--- src/rtl/flash_loader_pkg.sv ---
// Shared encodings for the SPI-flash-to-RAM boot loader.
package flash_loader_pkg;

    // RAMIO write_type encodings
    localparam logic [1:0] WT_NONE = 2'b00;
    localparam logic [1:0] WT_BYTE = 2'b01;
    localparam logic [1:0] WT_HALF = 2'b10;
    localparam logic [1:0] WT_WORD = 2'b11;

    // SPI flash "read data" command
    localparam logic [7:0] FLASH_CMD_READ = 8'h03;

    typedef enum logic [2:0] {
        ST_IDLE,
        ST_WAIT,
        ST_SEND,
        ST_RECV,
        ST_WRITE,
        ST_WAIT_RAM,
        ST_DONE
    } state_t;

    // Flash bytes arrive first-byte-in-MSB; RAM words are little-endian.
    function automatic logic [31:0] byte_swap(input logic [31:0] w);
        return {w[7:0], w[15:8], w[23:16], w[31:24]};
    endfunction

endpackage

--- src/rtl/flash_loader.sv ---
// Copies BYTE_COUNT bytes from SPI flash (mode 0, one read command) into RAM
// as 32-bit little-endian words through the RAMIO command port.
//
// state       | meaning
// ------------+------------------------------------------------------------
// ST_IDLE     | after reset, waiting for start
// ST_WAIT     | flash power-up wait, cs high, STARTUP_WAIT cycles
// ST_SEND     | shifting out 8'h03 + 24-bit address, 2 cycles per bit
// ST_RECV     | shifting in one 32-bit word, 2 cycles per bit
// ST_WRITE    | issuing the RAM word write (held while ramio_busy)
// ST_WAIT_RAM | waiting for RAMIO to go idle, then next word or finish
// ST_DONE     | load complete, done sticky until a new start
module flash_loader
    import flash_loader_pkg::*;
#(
    parameter logic [23:0] FLASH_ADDRESS = 24'h00_0000,
    parameter logic [31:0] RAM_BASE      = 32'h0000_0000,
    parameter int          BYTE_COUNT    = 4096,
    parameter int          STARTUP_WAIT  = 1000
) (
    input  logic        clk,
    input  logic        rst,
    input  logic        start,
    output logic        busy,
    output logic        done,
    output logic        flash_clk,
    output logic        flash_mosi,
    input  logic        flash_miso,
    output logic        flash_cs,
    output logic        ramio_enable,
    output logic [1:0]  ramio_write_type,
    output logic [2:0]  ramio_read_type,
    output logic [31:0] ramio_address,
    output logic [31:0] ramio_data_in,
    input  logic        ramio_busy
);

    localparam int NUM_WORDS = BYTE_COUNT / 4;
    localparam int WIDX_W    = $clog2(NUM_WORDS + 1);
    localparam int WAIT_W    = (STARTUP_WAIT > 1) ? $clog2(STARTUP_WAIT) : 1;

    localparam logic [WIDX_W-1:0] LAST_WORD = WIDX_W'(NUM_WORDS);
    localparam logic [WAIT_W-1:0] WAIT_LOAD = WAIT_W'(STARTUP_WAIT - 1);

    state_t              state_q, state_d;
    logic [WAIT_W-1:0]   wait_q, wait_d;
    logic [5:0]          phase_q, phase_d;    // [5:1] bit number, [0] = phase B
    logic [31:0]         shift_q, shift_d;
    logic [WIDX_W-1:0]   word_q, word_d;
    logic                cs_q, cs_d;
    logic                sclk_q, sclk_d;
    logic                mosi_q, mosi_d;
    logic                en_q, en_d;
    logic [1:0]          wt_q, wt_d;
    logic [31:0]         addr_q, addr_d;
    logic [31:0]         data_q, data_d;
    logic                busy_q, busy_d;
    logic                done_q, done_d;

    logic [31:0]         rx_word;
    logic [31:0]         word_addr;

    // Next-state and next-output logic; outputs are registered from these.
    always_comb begin
        state_d   = state_q;
        wait_d    = wait_q;
        phase_d   = phase_q;
        shift_d   = shift_q;
        word_d    = word_q;
        cs_d      = cs_q;
        sclk_d    = sclk_q;
        mosi_d    = mosi_q;
        en_d      = 1'b0;
        wt_d      = wt_q;
        addr_d    = addr_q;
        data_d    = data_q;
        busy_d    = busy_q;
        done_d    = done_q;
        rx_word   = {shift_q[30:0], flash_miso};
        word_addr = RAM_BASE + (32'(word_q) << 2);

        case (state_q)
            ST_IDLE, ST_DONE: begin
                if (start) begin
                    state_d = ST_WAIT;
                    wait_d  = WAIT_LOAD;
                    word_d  = '0;
                    busy_d  = 1'b1;
                    done_d  = 1'b0;
                    cs_d    = 1'b1;
                    sclk_d  = 1'b0;
                end
            end
            ST_WAIT: begin
                if (wait_q == '0) begin
                    state_d = ST_SEND;
                    phase_d = '0;
                    shift_d = {FLASH_CMD_READ, FLASH_ADDRESS};
                    cs_d    = 1'b0;
                    sclk_d  = 1'b0;
                    mosi_d  = FLASH_CMD_READ[7];
                end else begin
                    wait_d = wait_q - 1'b1;
                end
            end
            ST_SEND: begin
                phase_d = phase_q + 1'b1;
                if (!phase_q[0]) begin
                    sclk_d = 1'b1;
                end else begin
                    sclk_d = 1'b0;
                    if (phase_q == 6'd63) begin
                        state_d = ST_RECV;
                        mosi_d  = 1'b0;
                    end else begin
                        shift_d = {shift_q[30:0], 1'b0};
                        mosi_d  = shift_q[30];
                    end
                end
            end
            ST_RECV: begin
                phase_d = phase_q + 1'b1;
                if (!phase_q[0]) begin
                    sclk_d = 1'b1;
                end else begin
                    sclk_d  = 1'b0;
                    shift_d = rx_word;
                    if (phase_q == 6'd63) begin
                        state_d = ST_WRITE;
                        if (!ramio_busy) begin
                            en_d   = 1'b1;
                            wt_d   = WT_WORD;
                            addr_d = word_addr;
                            data_d = byte_swap(rx_word);
                        end
                    end
                end
            end
            ST_WRITE: begin
                // en_q high means the command is on the bus this cycle.
                if (en_q) begin
                    state_d = ST_WAIT_RAM;
                    word_d  = word_q + 1'b1;
                end else if (!ramio_busy) begin
                    en_d   = 1'b1;
                    wt_d   = WT_WORD;
                    addr_d = word_addr;
                    data_d = byte_swap(shift_q);
                end
            end
            ST_WAIT_RAM: begin
                if (!ramio_busy) begin
                    if (word_q == LAST_WORD) begin
                        state_d = ST_DONE;
                        cs_d    = 1'b1;
                        busy_d  = 1'b0;
                        done_d  = 1'b1;
                    end else begin
                        state_d = ST_RECV;
                        phase_d = '0;
                    end
                end
            end
            default: begin
                state_d = ST_IDLE;
            end
        endcase
    end

    // State, counter and output registers with synchronous reset.
    always_ff @(posedge clk) begin
        if (rst) begin
            state_q <= ST_IDLE;
            wait_q  <= '0;
            phase_q <= '0;
            shift_q <= '0;
            word_q  <= '0;
            cs_q    <= 1'b1;
            sclk_q  <= 1'b0;
            mosi_q  <= 1'b0;
            en_q    <= 1'b0;
            wt_q    <= WT_NONE;
            addr_q  <= '0;
            data_q  <= '0;
            busy_q  <= 1'b0;
            done_q  <= 1'b0;
        end else begin
            state_q <= state_d;
            wait_q  <= wait_d;
            phase_q <= phase_d;
            shift_q <= shift_d;
            word_q  <= word_d;
            cs_q    <= cs_d;
            sclk_q  <= sclk_d;
            mosi_q  <= mosi_d;
            en_q    <= en_d;
            wt_q    <= wt_d;
            addr_q  <= addr_d;
            data_q  <= data_d;
            busy_q  <= busy_d;
            done_q  <= done_d;
        end
    end

    assign busy             = busy_q;
    assign done             = done_q;
    assign flash_cs         = cs_q;
    assign flash_clk        = sclk_q;
    assign flash_mosi       = mosi_q;
    assign ramio_enable     = en_q;
    assign ramio_write_type = wt_q;
    assign ramio_read_type  = 3'b000;
    assign ramio_address    = addr_q;
    assign ramio_data_in    = data_q;

endmodule

--- config.mk ---
export PLATFORM = ihp-sg13g2
export DESIGN_NAME = flash_loader
export DESIGN_NICKNAME = d
export VERILOG_FILES = /design/src/rtl/flash_loader_pkg.sv /design/src/rtl/flash_loader.sv
export SDC_FILE = /design/constraint.sdc
export NUM_CORES = 1
export LEC_CHECK = 0
export BUFFER_PORTS_ARGS = -buffer_cell sg13g2_buf_2
export CAP_MARGIN = 30
export CORE_MARGIN = 20
export CORE_UTILIZATION = 45
export CTS_BUF_LIST = sg13g2_buf_2 sg13g2_buf_4 sg13g2_buf_8
export DETAILED_ROUTE_END_ITERATION = 8
export HOLD_SLACK_MARGIN = 0.05
export PLACE_DENSITY_LB_ADDON = 0.05
export SLEW_MARGIN = 10
export SYNTH_ARGS = -nofsm -noshare
export SYNTH_HDL_FRONTEND = slang
export SYNTH_SLANG_ARGS = --single-unit
export TNS_END_PERCENT = 30
--- constraint.sdc ---
create_clock -name clk -period 2.7 [get_ports clk]
set_input_delay 0.27 -clock clk [delete_from_list [all_inputs] [get_ports clk]]
set_output_delay 0.27 -clock clk [all_outputs]
set_load 0.02 [all_outputs]
Word-level counts from Yosys, hierarchy flattened
Index checks and enable logic that the tools add are counted.

storage, ports and cells
  bits in registers = 134
  bits of input ports = 5
  output and inout bits = 75
  word-level logic and storage cells = 125

cells by class
  add/sub/neg operators = 3
  eq/ne operators = 23
  mux-type cells = 61
  reductions and logical operators = 24

operators with widths
  cell                                                                   number
  32-bit two-way mux                                                     13
  32-bit case mux with 2 select lines                                    2
  32-bit case mux with 3 select lines                                    1
  2-bit != test (second input constant)                                  15
  3-bit two-way mux                                                      9
  11-bit two-way mux                                                     2
  11-bit case mux with 2 select lines                                    1
  10-bit two-way mux                                                     2
  10-bit case mux with 2 select lines                                    1
  6-bit two-way mux                                                      3
  3-bit case mux with 6 select lines                                     1
  6-bit case mux with 3 select lines                                     1
  1-bit two-way mux                                                      14
  3-bit AND reduction                                                    4
  4-bit AND reduction                                                    3
  3-bit nonzero test                                                     4
  11-bit by 1-bit adder with 11-bit output (second input constant)       1
  11-bit equality test (second input constant)                           1
  10-bit zero test                                                       1
  5-bit AND reduction                                                    2
  2-bit nonzero test                                                     5
  10-bit by 1-bit subtractor with 10-bit output (second input constant)  1
  3-bit equality test (second input constant)                            3
  2-bit two-way mux                                                      4
  other kinds (11)                                                       17

Depth between registers and ports, before layout
Gate-level depths: netlist of run 1.

  word-level depth = 4
  mapped depth = 9
  mapped depth without buffers = 5

Worst setup path before layout of run 1
OpenSTA, ideal clock, no wires.

  path kind = register to register
  from = reg wait_q[4]
  to = reg shift_q[26]
  setup time = 0.127 ns
  arrival time = 1.067 ns
  data required time = 2.573 ns
  slack = 1.506 ns
  cell stages (with the launch flop) = 8
  buffers on the path = 2
  clock period less this slack = 1.194 ns
  cell sequence = dfrbpq_1 nor4_2 nand3_1 a221oi_1 buf_4 buf_8 nand3_1 o21ai_1

on the way
  longest elaborated chain between the ends = 3

ends and longest elaborated chain
  item                           line                 source
  from (decl)                    flash_loader.sv:46   logic [WAIT_W-1:0] wait_q, wait_d;
  from (signal assigned)         flash_loader.sv:189  wait_q <= wait_d;
  10-bit zero test               flash_loader.sv:95   if (wait_q == '0) begin
  2-bit != test (no line)        --
  5-bit AND reduction (no line)  --
  to (signal assigned)           flash_loader.sv:191  shift_q <= shift_d;
  to (decl)                      flash_loader.sv:48   logic [31:0] shift_q, shift_d;

Every way passes these cells.
A chain may end at the register's enable or synchronous reset.

Worst setup path in the final report of run 1
  from = reg state_q[1]
  to = reg data_q[11] (netlist: ramio_data_in[11])

on the way
  longest elaborated chain between the ends = 3
  elaborated cells on any way between the ends = 10
  classes of those cells = 7 x eq/ne; 1 x mux; 2 x reduce/logical

ends and longest elaborated chain
  item                                                                                   line                 source
  from (decl)                                                                            flash_loader.sv:45   state_t state_q, state_d;
  from (signal assigned)                                                                 flash_loader.sv:188  state_q <= state_d;
  3-bit by 2-bit equality test with 1-bit output or 3-bit equality test (tied branches)  flash_loader.sv:82   case (state_q)
  2-bit != test (no line) or 2-bit nonzero test (tied branches)                          --
  6-bit AND reduction (no line)                                                          --
  to (signal assigned)                                                                   flash_loader.sv:199  data_q <= data_d;
  to (decl)                                                                              flash_loader.sv:56   logic [31:0] data_q, data_d;

Several ways; a longest one is shown, not always the timed one.

==> results of run 1 <==
[cell usage after synthesis, types with 9 or more instances]
library cell / count
dfrbpq_1: 112
nor2_1: 89
nand2_1: 74
buf_1: 54
o21ai_1: 53
nor3_1: 44
a21oi_1: 41
mux2_1: 34
nand3_1: 34
buf_2: 18
inv_1: 18
nor2b_1: 11
nor4_1: 10
xnor2_1: 9
[layer usage]
metal	GRT usage [%]	vias up	part of all wire [%]
Metal3	10.73	60	43
Metal1	-	2590	-
Metal5	0	-	0.063
Metal4	0	2	1.4
Metal2	17.10	2029	56
[registers in the layout, indices dropped and copies added (netlist names)]
name / count
busy: 1
done: 1
flash_clk: 1
flash_cs: 1
flash_mosi: 1
phase_q: 6
ramio_address: 11
ramio_data_in: 32
ramio_enable: 1
ramio_write_type: 1
shift_q: 32
state_q: 3
wait_q: 10
word_q: 11
[per-stage QoR]
step	util (%)	setup WS (ns)	instances
final	52.76	0.8874	854
after CTS	52.76	0.8451	854
after global routing	52.76	0.6487	854
after floorplan	-	1.506	809
after global placement	51.05	0.9389	837
after detailed placement	51.05	0.8622	837
[final cells by class]
cell class                 count  share of cell area (%)
sequential                   112                   44.50
multi-input combinational    462                   36.04
tie                          136                   8.005
timing repair buffer         109                   7.416
clock buffer                  17                   3.252
inverter                      18                  0.7946
[worst register-to-register path, stage delays in order (launching register included)]
cell and delay [ns]:
dfrbpq_1 0.24, buf_1 0.19, nand3b_1 0.16, or3_1 0.18, a21oi_1 0.34, buf_1 0.22
buf_1 0.19, nor2_1 0.06, nor3_1 0.10
[power groups by stage]
stage | combinational (mW) | clock (mW) | sequential [mW]
final | 1.12 | 0.839 | 2.60
after global routing | 1.25 | 0.922 | 2.61
after CTS | 1.12 | 0.872 | 2.60
after detailed placement | 1.12 | 0 | 2.62
after global placement | 1.10 | 0 | 2.62
after floorplan | 0.926 | 0 | 2.63
[cell usage in the layout, fill, tap and decap left out, types with 34 or more instances in the layout]
cell type / instances
dfrbpq_1: 112
tiehi: 112
nor3_1: 44
mux2_1: 34
nand2_1: 74
nand3_1: 34
a21oi_1: 41
buf_2: 59
o21ai_1: 53
nor2_1: 89
buf_1: 49
[path summary, 6_finish.rpt]
path | from | slack (ns) | to | depth (start not counted)
max | state_q[1] | 0.89 | ramio_data_in[11] | 8
max reg2reg | state_q[1] | 0.89 | ramio_data_in[11] | 8
min reg2reg | ramio_address[3] | 0.30 | ramio_address[3] | 2
min | flash_miso | 0.24 | shift_q[0] | 3
[kinds of logic (layout without fill, tap and decap cells)]
family                 count (synthesis)  after routing
AO/OA/AOI/OAI                        112            112
XOR/XNOR                               9              9
buffers and inverters                 99            144
flip-flops                           112            112
multiplexers                          34             34
other                                  2            136
AND/OR/NAND/NOR                      307            307
==> out/qor.txt, run 1 <==
CP Data Required Time -> 2.80 ns
failing checks -> max-fanout violations
Crit. End Element -> flop
CP arrival -> 1.92 ns
Final Instance Area -> 12330 um2
worst setup path class -> flop to flop
CP peak stage delay -> 0.34 ns
status -> finished, violations left
CP cell instances -> buf_1 -> nand3b_1 -> or3_1 -> a21oi_1 -> buf_1 -> buf_1 -> nor2_1 -> nor3_1
first-pass GRT wire length -> 30740 um
syn_area_per_cell -> 15.96 um2
Total Routed Length -> 19040 um
Mapped Area -> 10770 um2
WL Metal2 -> 10570 um
Vias/cell -> 5.481
mux cell area share after synthesis -> 5.726%
Via Count -> 4681
Std-Cell Rows -> 40
Tapcells -> 0
layout cell share with drive strength beyond 1 -> 9.485%
total power -> 4.558 mW
Metal3 Wirelength -> 8198 um
I/O Buffers -> 55
Slew Viols, Final -> 0
RSZ-0062 raised after global routing -> no
Die Span Y -> 194.7 um
ys flop type -> dfrbpq_1
CP top delay family -> buffers and inverters
final setup violating endpoints -> 0
vias in the first global route -> 4925
Max clock buf depth -> 2
Worst-Skew Late Latency -> 0.24 ns
hpwl dp -> 14880 um
Metal4 WL -> 258 um
Mapped Cells -> 675
simple-gate share of the synthesized area -> 24.23%
Core ar. -> 23370 um2
worst-margin pin slew -> 0.4302 ns
routed len/inst -> 22.30 um
leakage power -> 733.2 nW
largest net degree at the start of global routing -> 17
die area -> 37920 um2
Clock Sinks -> 112
Post-CTS Setup Inserts -> 0
crit-path most repeated cell -> buf_1
top cell type's share of synthesized area -> 50.93%
Max IR drop VDD -> 3859 uV
total net switching power -> 1.186 mW
Cell variety after synth -> 32
area of the multi-input gates -> 4443 um2
initial antenna violation count -> 0
final hold slack -> 0.2448 ns
CTS tree -> done
Synth-to-Final Area Change -> 14.45%
fmax -> 551.7 MHz
H-tree levels -> 4
XOR/XNOR share of the synthesized area -> 1.213%
main combinational cell family by area after synthesis -> simple AND/OR/NAND/NOR gates
min cycle time layout -> 1.813 ns
Worst Skew -> 0.008773 ns
Initial Utilization -> 46.10%
switch share -> 26.02%
Initial DRC Count -> 256
Tightest Hold Check Type -> input pin to flop
CP max stage cell -> a21oi_1
Seq. cell area -> 5487 um2
Filler Cells Inserted -> 1352
nets -> 861
sequential fraction of the synthesis area -> 50.93%
cell taking the most area after synthesis -> dfrbpq_1
Final Cycle Share -> 67.13%
worst-path maximum fanout -> 8
Top Ports -> 80
Synth warnings -> 1
Pre-antenna DRT Iters -> 4
Ant. Diodes -> 0
#FFs+latches synth -> 112
complex-gate fraction of the synthesized area -> 10.07%
max_cap viols -> 0
cell internal pwr -> 3.371 mW
synth top area cells -> dfrbpq_1, nor2_1, mux2_1
Final TNS setup -> 0 ns
CTS Buf Count -> 17
# DRC -> 0
CTS Hold Buffers Added -> 0
Global Route Usage Sum -> 6.777%
Seq pwr share -> 57.0%
Die X -> 194.7 um
Clock Power Share -> 18.4%
Hold Fails Final Rpt -> 0
Placed Area -> 11930 um2
clk root buf -> buf_8
Worst-path clk slew -> 0.03 ns
Overflow after GRT -> 0
Routed Antenna Nets -> 0
buffers and inverters on the worst path -> 3
combinational fraction of design power -> 24.6%
routability cong. -> 0.5572
Power Density -> 369.6 nW/um2
startpoint type of the worst setup path -> flop
relative slew slack -> 82.84%
max-fanout violation count -> 1
CTS resizes -> 0
Power figures use the tool's default switching activity.
==> run 2, diff against run 1 <==
==> constraint.sdc (replaced) <==
create_clock -name clk -period 1.85 [get_ports clk]
set_input_delay 0.185 -clock clk [delete_from_list [all_inputs] [get_ports clk]]
set_output_delay 0.185 -clock clk [all_outputs]
set_load 0.02 [all_outputs]
==> out/qor.txt, run 2 (synthesis results as in run 1) <==
worst setup path class -> flop to flop
CTS resizes -> 0
Total Routed Length -> 19280 um
CP top delay family -> buffers and inverters
Hold Fails Final Rpt -> 0
Synth-to-Final Area Change -> 16.23%
Power Density -> 544.8 nW/um2
Final TNS setup -> 0 ns
# DRC -> 0
leakage power -> 718.7 nW
startpoint type of the worst setup path -> flop
Final Cycle Share -> 84.84%
Seq. cell area -> 5487 um2
final setup violating endpoints -> 0
worst-path maximum fanout -> 8
CP cell instances -> buf_1 -> nand3b_1 -> or3_1 -> a21oi_1 -> buf_2 -> buf_2 -> buf_1 -> nor2_1 -> nor3_1
I/O Buffers -> 55
largest net degree at the start of global routing -> 17
CTS tree -> done
Crit. End Element -> flop
Clock Power Share -> 17.9%
vias in the first global route -> 4952
switch share -> 26.01%
most frequent cells in the layout -> dfrbpq_1, tiehi, nor2_1
Initial DRC Count -> 194
Slew Viols, Final -> 0
hpwl dp -> 15050 um
Layout Cells excl Fill -> 867
nets -> 874
Worst-Skew Late Latency -> 0.24 ns
Std-Cell Rows -> 40
Worst Skew -> 0.003828 ns
relative slew slack -> 78.89%
max-fanout violation count -> 1
Top Ports -> 80
Pre-antenna DRT Iters -> 4
Max IR drop VDD -> 19710 uV
CP arrival -> 1.67 ns
CP max stage cell -> dfrbpq_1
fmax -> 637.1 MHz
Core ar. -> 23370 um2
Die Span Y -> 194.7 um
Filler Cells Inserted -> 1377
combinational fraction of design power -> 26.6%
Worst-path clk slew -> 0.03 ns
cell internal pwr -> 5.047 mW
Seq pwr share -> 55.4%
final hold slack -> 0.1487 ns
die area -> 37920 um2
final core occ -> 53.59%
Initial Utilization -> 46.10%
area of the multi-input gates -> 4443 um2
failing checks -> max-fanout violations
initial antenna violation count -> 0
CTS Buf Count -> 17
Ant. Diodes -> 0
CTS Hold Buffers Added -> 0
max_cap viols -> 0
Via Count -> 4754
CP peak stage delay -> 0.22 ns
RSZ-0062 raised after global routing -> no
Die X -> 194.7 um
Overflow after GRT -> 0
total power -> 6.823 mW
Tapcells -> 0
clk root buf -> buf_8
min cycle time layout -> 1.570 ns
H-tree levels -> 4
WL Metal2 -> 10820 um
routability cong. -> 0.5470
Tightest Hold Check Type -> input pin to flop
first-pass GRT wire length -> 30940 um
Metal4 WL -> 200 um
Post-CTS Setup Inserts -> 0
R2R setup slack -> 0.28 ns
worst-margin pin slew -> 0.5292 ns
Clock Sinks -> 112
Global Route Usage Sum -> 6.891%
total net switching power -> 1.775 mW
status -> finished, violations left
Max clock buf depth -> 2
layout cell share with drive strength beyond 1 -> 10.61%
uppermost routed layer -> Metal4
Routed Antenna Nets -> 0
Vias/cell -> 5.483
buffers and inverters on the worst path -> 4
Metal3 Wirelength -> 8256 um
CP Data Required Time -> 1.95 ns
routed len/inst -> 22.24 um
placed cell count -> 850
run 2: cell count changes in the layout (fill, tap and decap cells not counted), sizes merged:
cell / previous run / this run
buf: 126 / 139
run 2: path summary, 6_finish.rpt:
kind               startpoint                 to  cells past startpoint
max                state_q[2]   ramio_data_in[0]                      9
min                       rst  ramio_data_in[10]                      2
max reg2reg        state_q[2]   ramio_data_in[0]                      9
min reg2reg  ramio_address[9]   ramio_address[9]                      2
run 2: through the flow:
stage	cell area (um2)	setup WS, ns
2_1_floorplan	11750	0.6559
5_1_grt	12520	0.09338
3_3_place_gp	12110	0.3254
4_1_cts	12520	0.2670
6_report	12520	0.2804
3_5_place_dp	12120	0.2789
run 2: worst reg2reg max path: stages (launching register included):
cell and delay, ns:
dfrbpq_1 0.22, buf_1 0.15, nand3b_1 0.17, or3_1 0.19, a21oi_1 0.11, buf_2 0.16, buf_2 0.11, buf_1 0.16
nor2_1 0.06, nor3_1 0.10
run 2: final cells by class:
type	instances	area share [%]
clock buffer	17	3.202
multi-input combinational	462	35.48
inverter	18	0.7824
timing repair buffer	122	8.838
sequential	112	43.81
tie	136	7.882
run 2: power groups by stage:
stage | Sequential (mW) | Clock [mW] | Combinational (mW)
after CTS | 3.78 | 1.27 | 1.82
after floorplan | 3.84 | 0 | 1.35
final | 3.78 | 1.22 | 1.82
after detailed placement | 3.82 | 0 | 1.81
after global routing | 3.81 | 1.35 | 2.00
after global placement | 3.81 | 0 | 1.77
run 2: metal layers:
layer,track usage [%],up-vias
Metal1,-,2616
Metal2,17.48,2084
Metal3,10.83,54
Metal4,0,0
Metal5,0,-
==> run 3, diff against run 2 <==
--- a/config.mk
+++ b/config.mk
@@ -5,6 +5,7 @@
 export SDC_FILE = /design/constraint.sdc
 export NUM_CORES = 1
 export LEC_CHECK = 0
+export ABC_AREA = 1
 export BUFFER_PORTS_ARGS = -buffer_cell sg13g2_buf_2
 export CAP_MARGIN = 30
 export CORE_MARGIN = 20
==> constraint.sdc (replaced) <==
create_clock -name clk -period 1.45 [get_ports clk]
set_input_delay 0.145 -clock clk [delete_from_list [all_inputs] [get_ports clk]]
set_output_delay 0.145 -clock clk [all_outputs]
set_load 0.02 [all_outputs]
==> out/qor.txt, run 3 <==
Top Ports -> 80
total power -> 10.40 mW
Initial DRC Count -> 205
Tightest Hold Check Type -> input pin to flop
Mapped Cells -> 728
largest net degree at the start of global routing -> 17
Synth warnings -> 1
first-pass GRT wire length -> 31140 um
I/O Buffers -> 55
Worst Slack Setup Final -> 0.05937 ns
max_cap viols -> 0
sequential fraction of the synthesis area -> 51.18%
CTS Hold Buffers Added -> 0
CP Data Required Time -> 1.56 ns
Via Count -> 5063
leakage power -> 693.8 nW
H-tree levels -> 4
Worst-path clk slew -> 0.04 ns
Synth-to-Final Area Change -> 21.20%
nets -> 983
CP cell instances -> nor2_2 -> nand4_1 -> nor3_2 -> nand4_1 -> nand2_2 -> buf_2 -> nand3_1 -> nand2_1 -> nor2b_1
Max IR drop VDD -> 8035 uV
CTS tree -> done
relative slew slack -> 91.89%
Hold Fails Final Rpt -> 0
vias in the first global route -> 5048
placed cell count -> 941
CP arrival -> 1.50 ns
Worst-Skew Late Latency -> 0.24 ns
# DRC -> 0
CTS Buf Count -> 17
Filler Cells Inserted -> 1351
worst-path maximum fanout -> 8
failing checks -> max-fanout violations
Routed Antenna Nets -> 0
most frequent cells in the layout -> tiehi, dfrbpq_1, a21oi_1
Critical R2R Launch -> wait_q[1]
min cycle time layout -> 1.391 ns
Final Cycle Share -> 95.91%
Overflow after GRT -> 0
Die Span Y -> 194.4 um
routability cong. -> 0.5219
Pre-antenna DRT Iters -> 4
initial antenna violation count -> 0
Global Route Usage Sum -> 7.107%
crit-path most repeated cell -> nand4_1
fmax -> 719.1 MHz
Layout Cells excl Fill -> 976
Mapped Area -> 10720 um2
Worst Skew -> 0.005708 ns
Final Instance Area -> 12990 um2
Vias/cell -> 5.188
status -> finished, violations left
count leader, synth -> dfrbpq_1
hold path startpoint -> rst
syn_area_per_cell -> 14.73 um2
most common cell after layout, fill and taps aside -> tiehi
Cell variety after synth -> 29
worst-margin pin slew -> 0.2035 ns
Setup WS pre-CTS -> -0.02444 ns
final setup violating endpoints -> 0
CP max stage cell -> dfrbpq_2
Std-Cell Rows -> 40
Initial Utilization -> 46.02%
routed len/inst -> 20.27 um
Ant. Diodes -> 0
Slew Viols, Final -> 0
Seq. cell area -> 5490 um2
startpoint type of the worst setup path -> flop
Final TNS setup -> 0 ns
layout cell share with drive strength beyond 1 -> 14.14%
die area -> 37770 um2
Crit. End Element -> flop
RSZ-0062 raised after global routing -> yes
Synth top cells by count -> dfrbpq_1, a21oi_1, nand2_1
synth top area cells -> dfrbpq_1, a21oi_1, nand2_1
Max clock buf depth -> 2
clk root buf -> buf_8
max-fanout violation count -> 1
Total Routed Length -> 19790 um
Die X -> 194.4 um
Tapcells -> 0
Power Density -> 800.1 nW/um2
hpwl dp -> 15390 um
CP peak stage delay -> 0.20 ns
worst setup path class -> flop to flop
Placed Area -> 12310 um2
cell taking the most area after synthesis -> dfrbpq_1
ys flop type -> dfrbpq_1
Clock Sinks -> 112
#FFs+latches synth -> 112
critical path startpoint -> wait_q[1]
top cell type's share of synthesized area -> 51.18%
area of the multi-input gates -> 4255 um2
Core ar. -> 23300 um2
[run 3: changes by cell type in the layout (fill, tap and decap cells not counted), sizes merged, moves of 7 or more]
cell | before | now
a21oi | 41 | 95
buf | 139 | 184
inv | 18 | 65
mux2 | 34 | 0
nand2 | 74 | 95
nand3 | 34 | 15
nand4 | 8 | 16
nor2 | 91 | 84
nor2b | 11 | 53
nor4 | 11 | 2
xnor2 | 9 | 1
[run 3: cell families (layout without fill, tap and decap cells)]
group           after synthesis  after routing  share of synthesized area [%]
compound gates              159            159                          13.71
xor+xnor                      1              1                         0.1354
buf+inv                     135            249                          9.968
flops                       112            112                          51.18
other cells                   2            136                         0.1354
simple gates                319            319                          24.88
[run 3: path summary, 6_finish.rpt]
kind | end | slack [ns] | depth (start not counted)
max | state_q[2] | 0.06 | 9
min | word_q[0] | 0.10 | 2
max reg2reg | state_q[2] | 0.06 | 9
min reg2reg | ramio_address[4] | 0.28 | 2
[run 3: cell type report]
| class | count | area share, % |
|---|---|---|
| Tie cell | 136 | 7.596 |
| Multi-Input combinational cell | 479 | 32.74 |
| Inverter | 65 | 2.904 |
| Sequential cell | 112 | 42.25 |
| Clock buffer | 17 | 3.086 |
| Timing Repair Buffer | 167 | 11.42 |
[run 3: worst max-delay path: cells and delay by family (launching register included)]
| kind | cells | cell delay [ns] |
|---|---|---|
| simple gates | 8 | 0.94 |
| flops | 1 | 0.20 |
| buf+inv | 1 | 0.13 |
[run 3: stage by stage]
step	hold slack [ns]	util (%)
floorplan	0.2086	-
global placement	0.2766	52.82
detailed placement	0.2792	52.82
CTS	0.09017	54.60
global route	0.09055	55.78
finish	0.1027	55.78
[run 3: per-layer routing]
layer | global-route usage, % | vias up | wire, um
Metal1 | - | 2810 | -
Metal2 | 18.03 | 2190 | 10950
Metal3 | 11.14 | 63 | 8457
Metal4 | 0 | 0 | 383
Metal5 | 0 | - | 0
[run 3: power by group]
group | total [mW] | switching (mW) | internal [mW]
Combinational | 3.40 | 2.01 | 1.39
Clock | 1.58 | 0.726 | 0.856
Sequential | 5.42 | 0.303 | 5.11
Total | 10.4 | 3.04 | 7.35
[run 3: repair_timing]
action | in CTS | in global routing
pin swaps | 1 | 11
resized for setup | 1 | 34
setup buffers | 1 | 17
endpoints found under the setup margin | 20 | 91
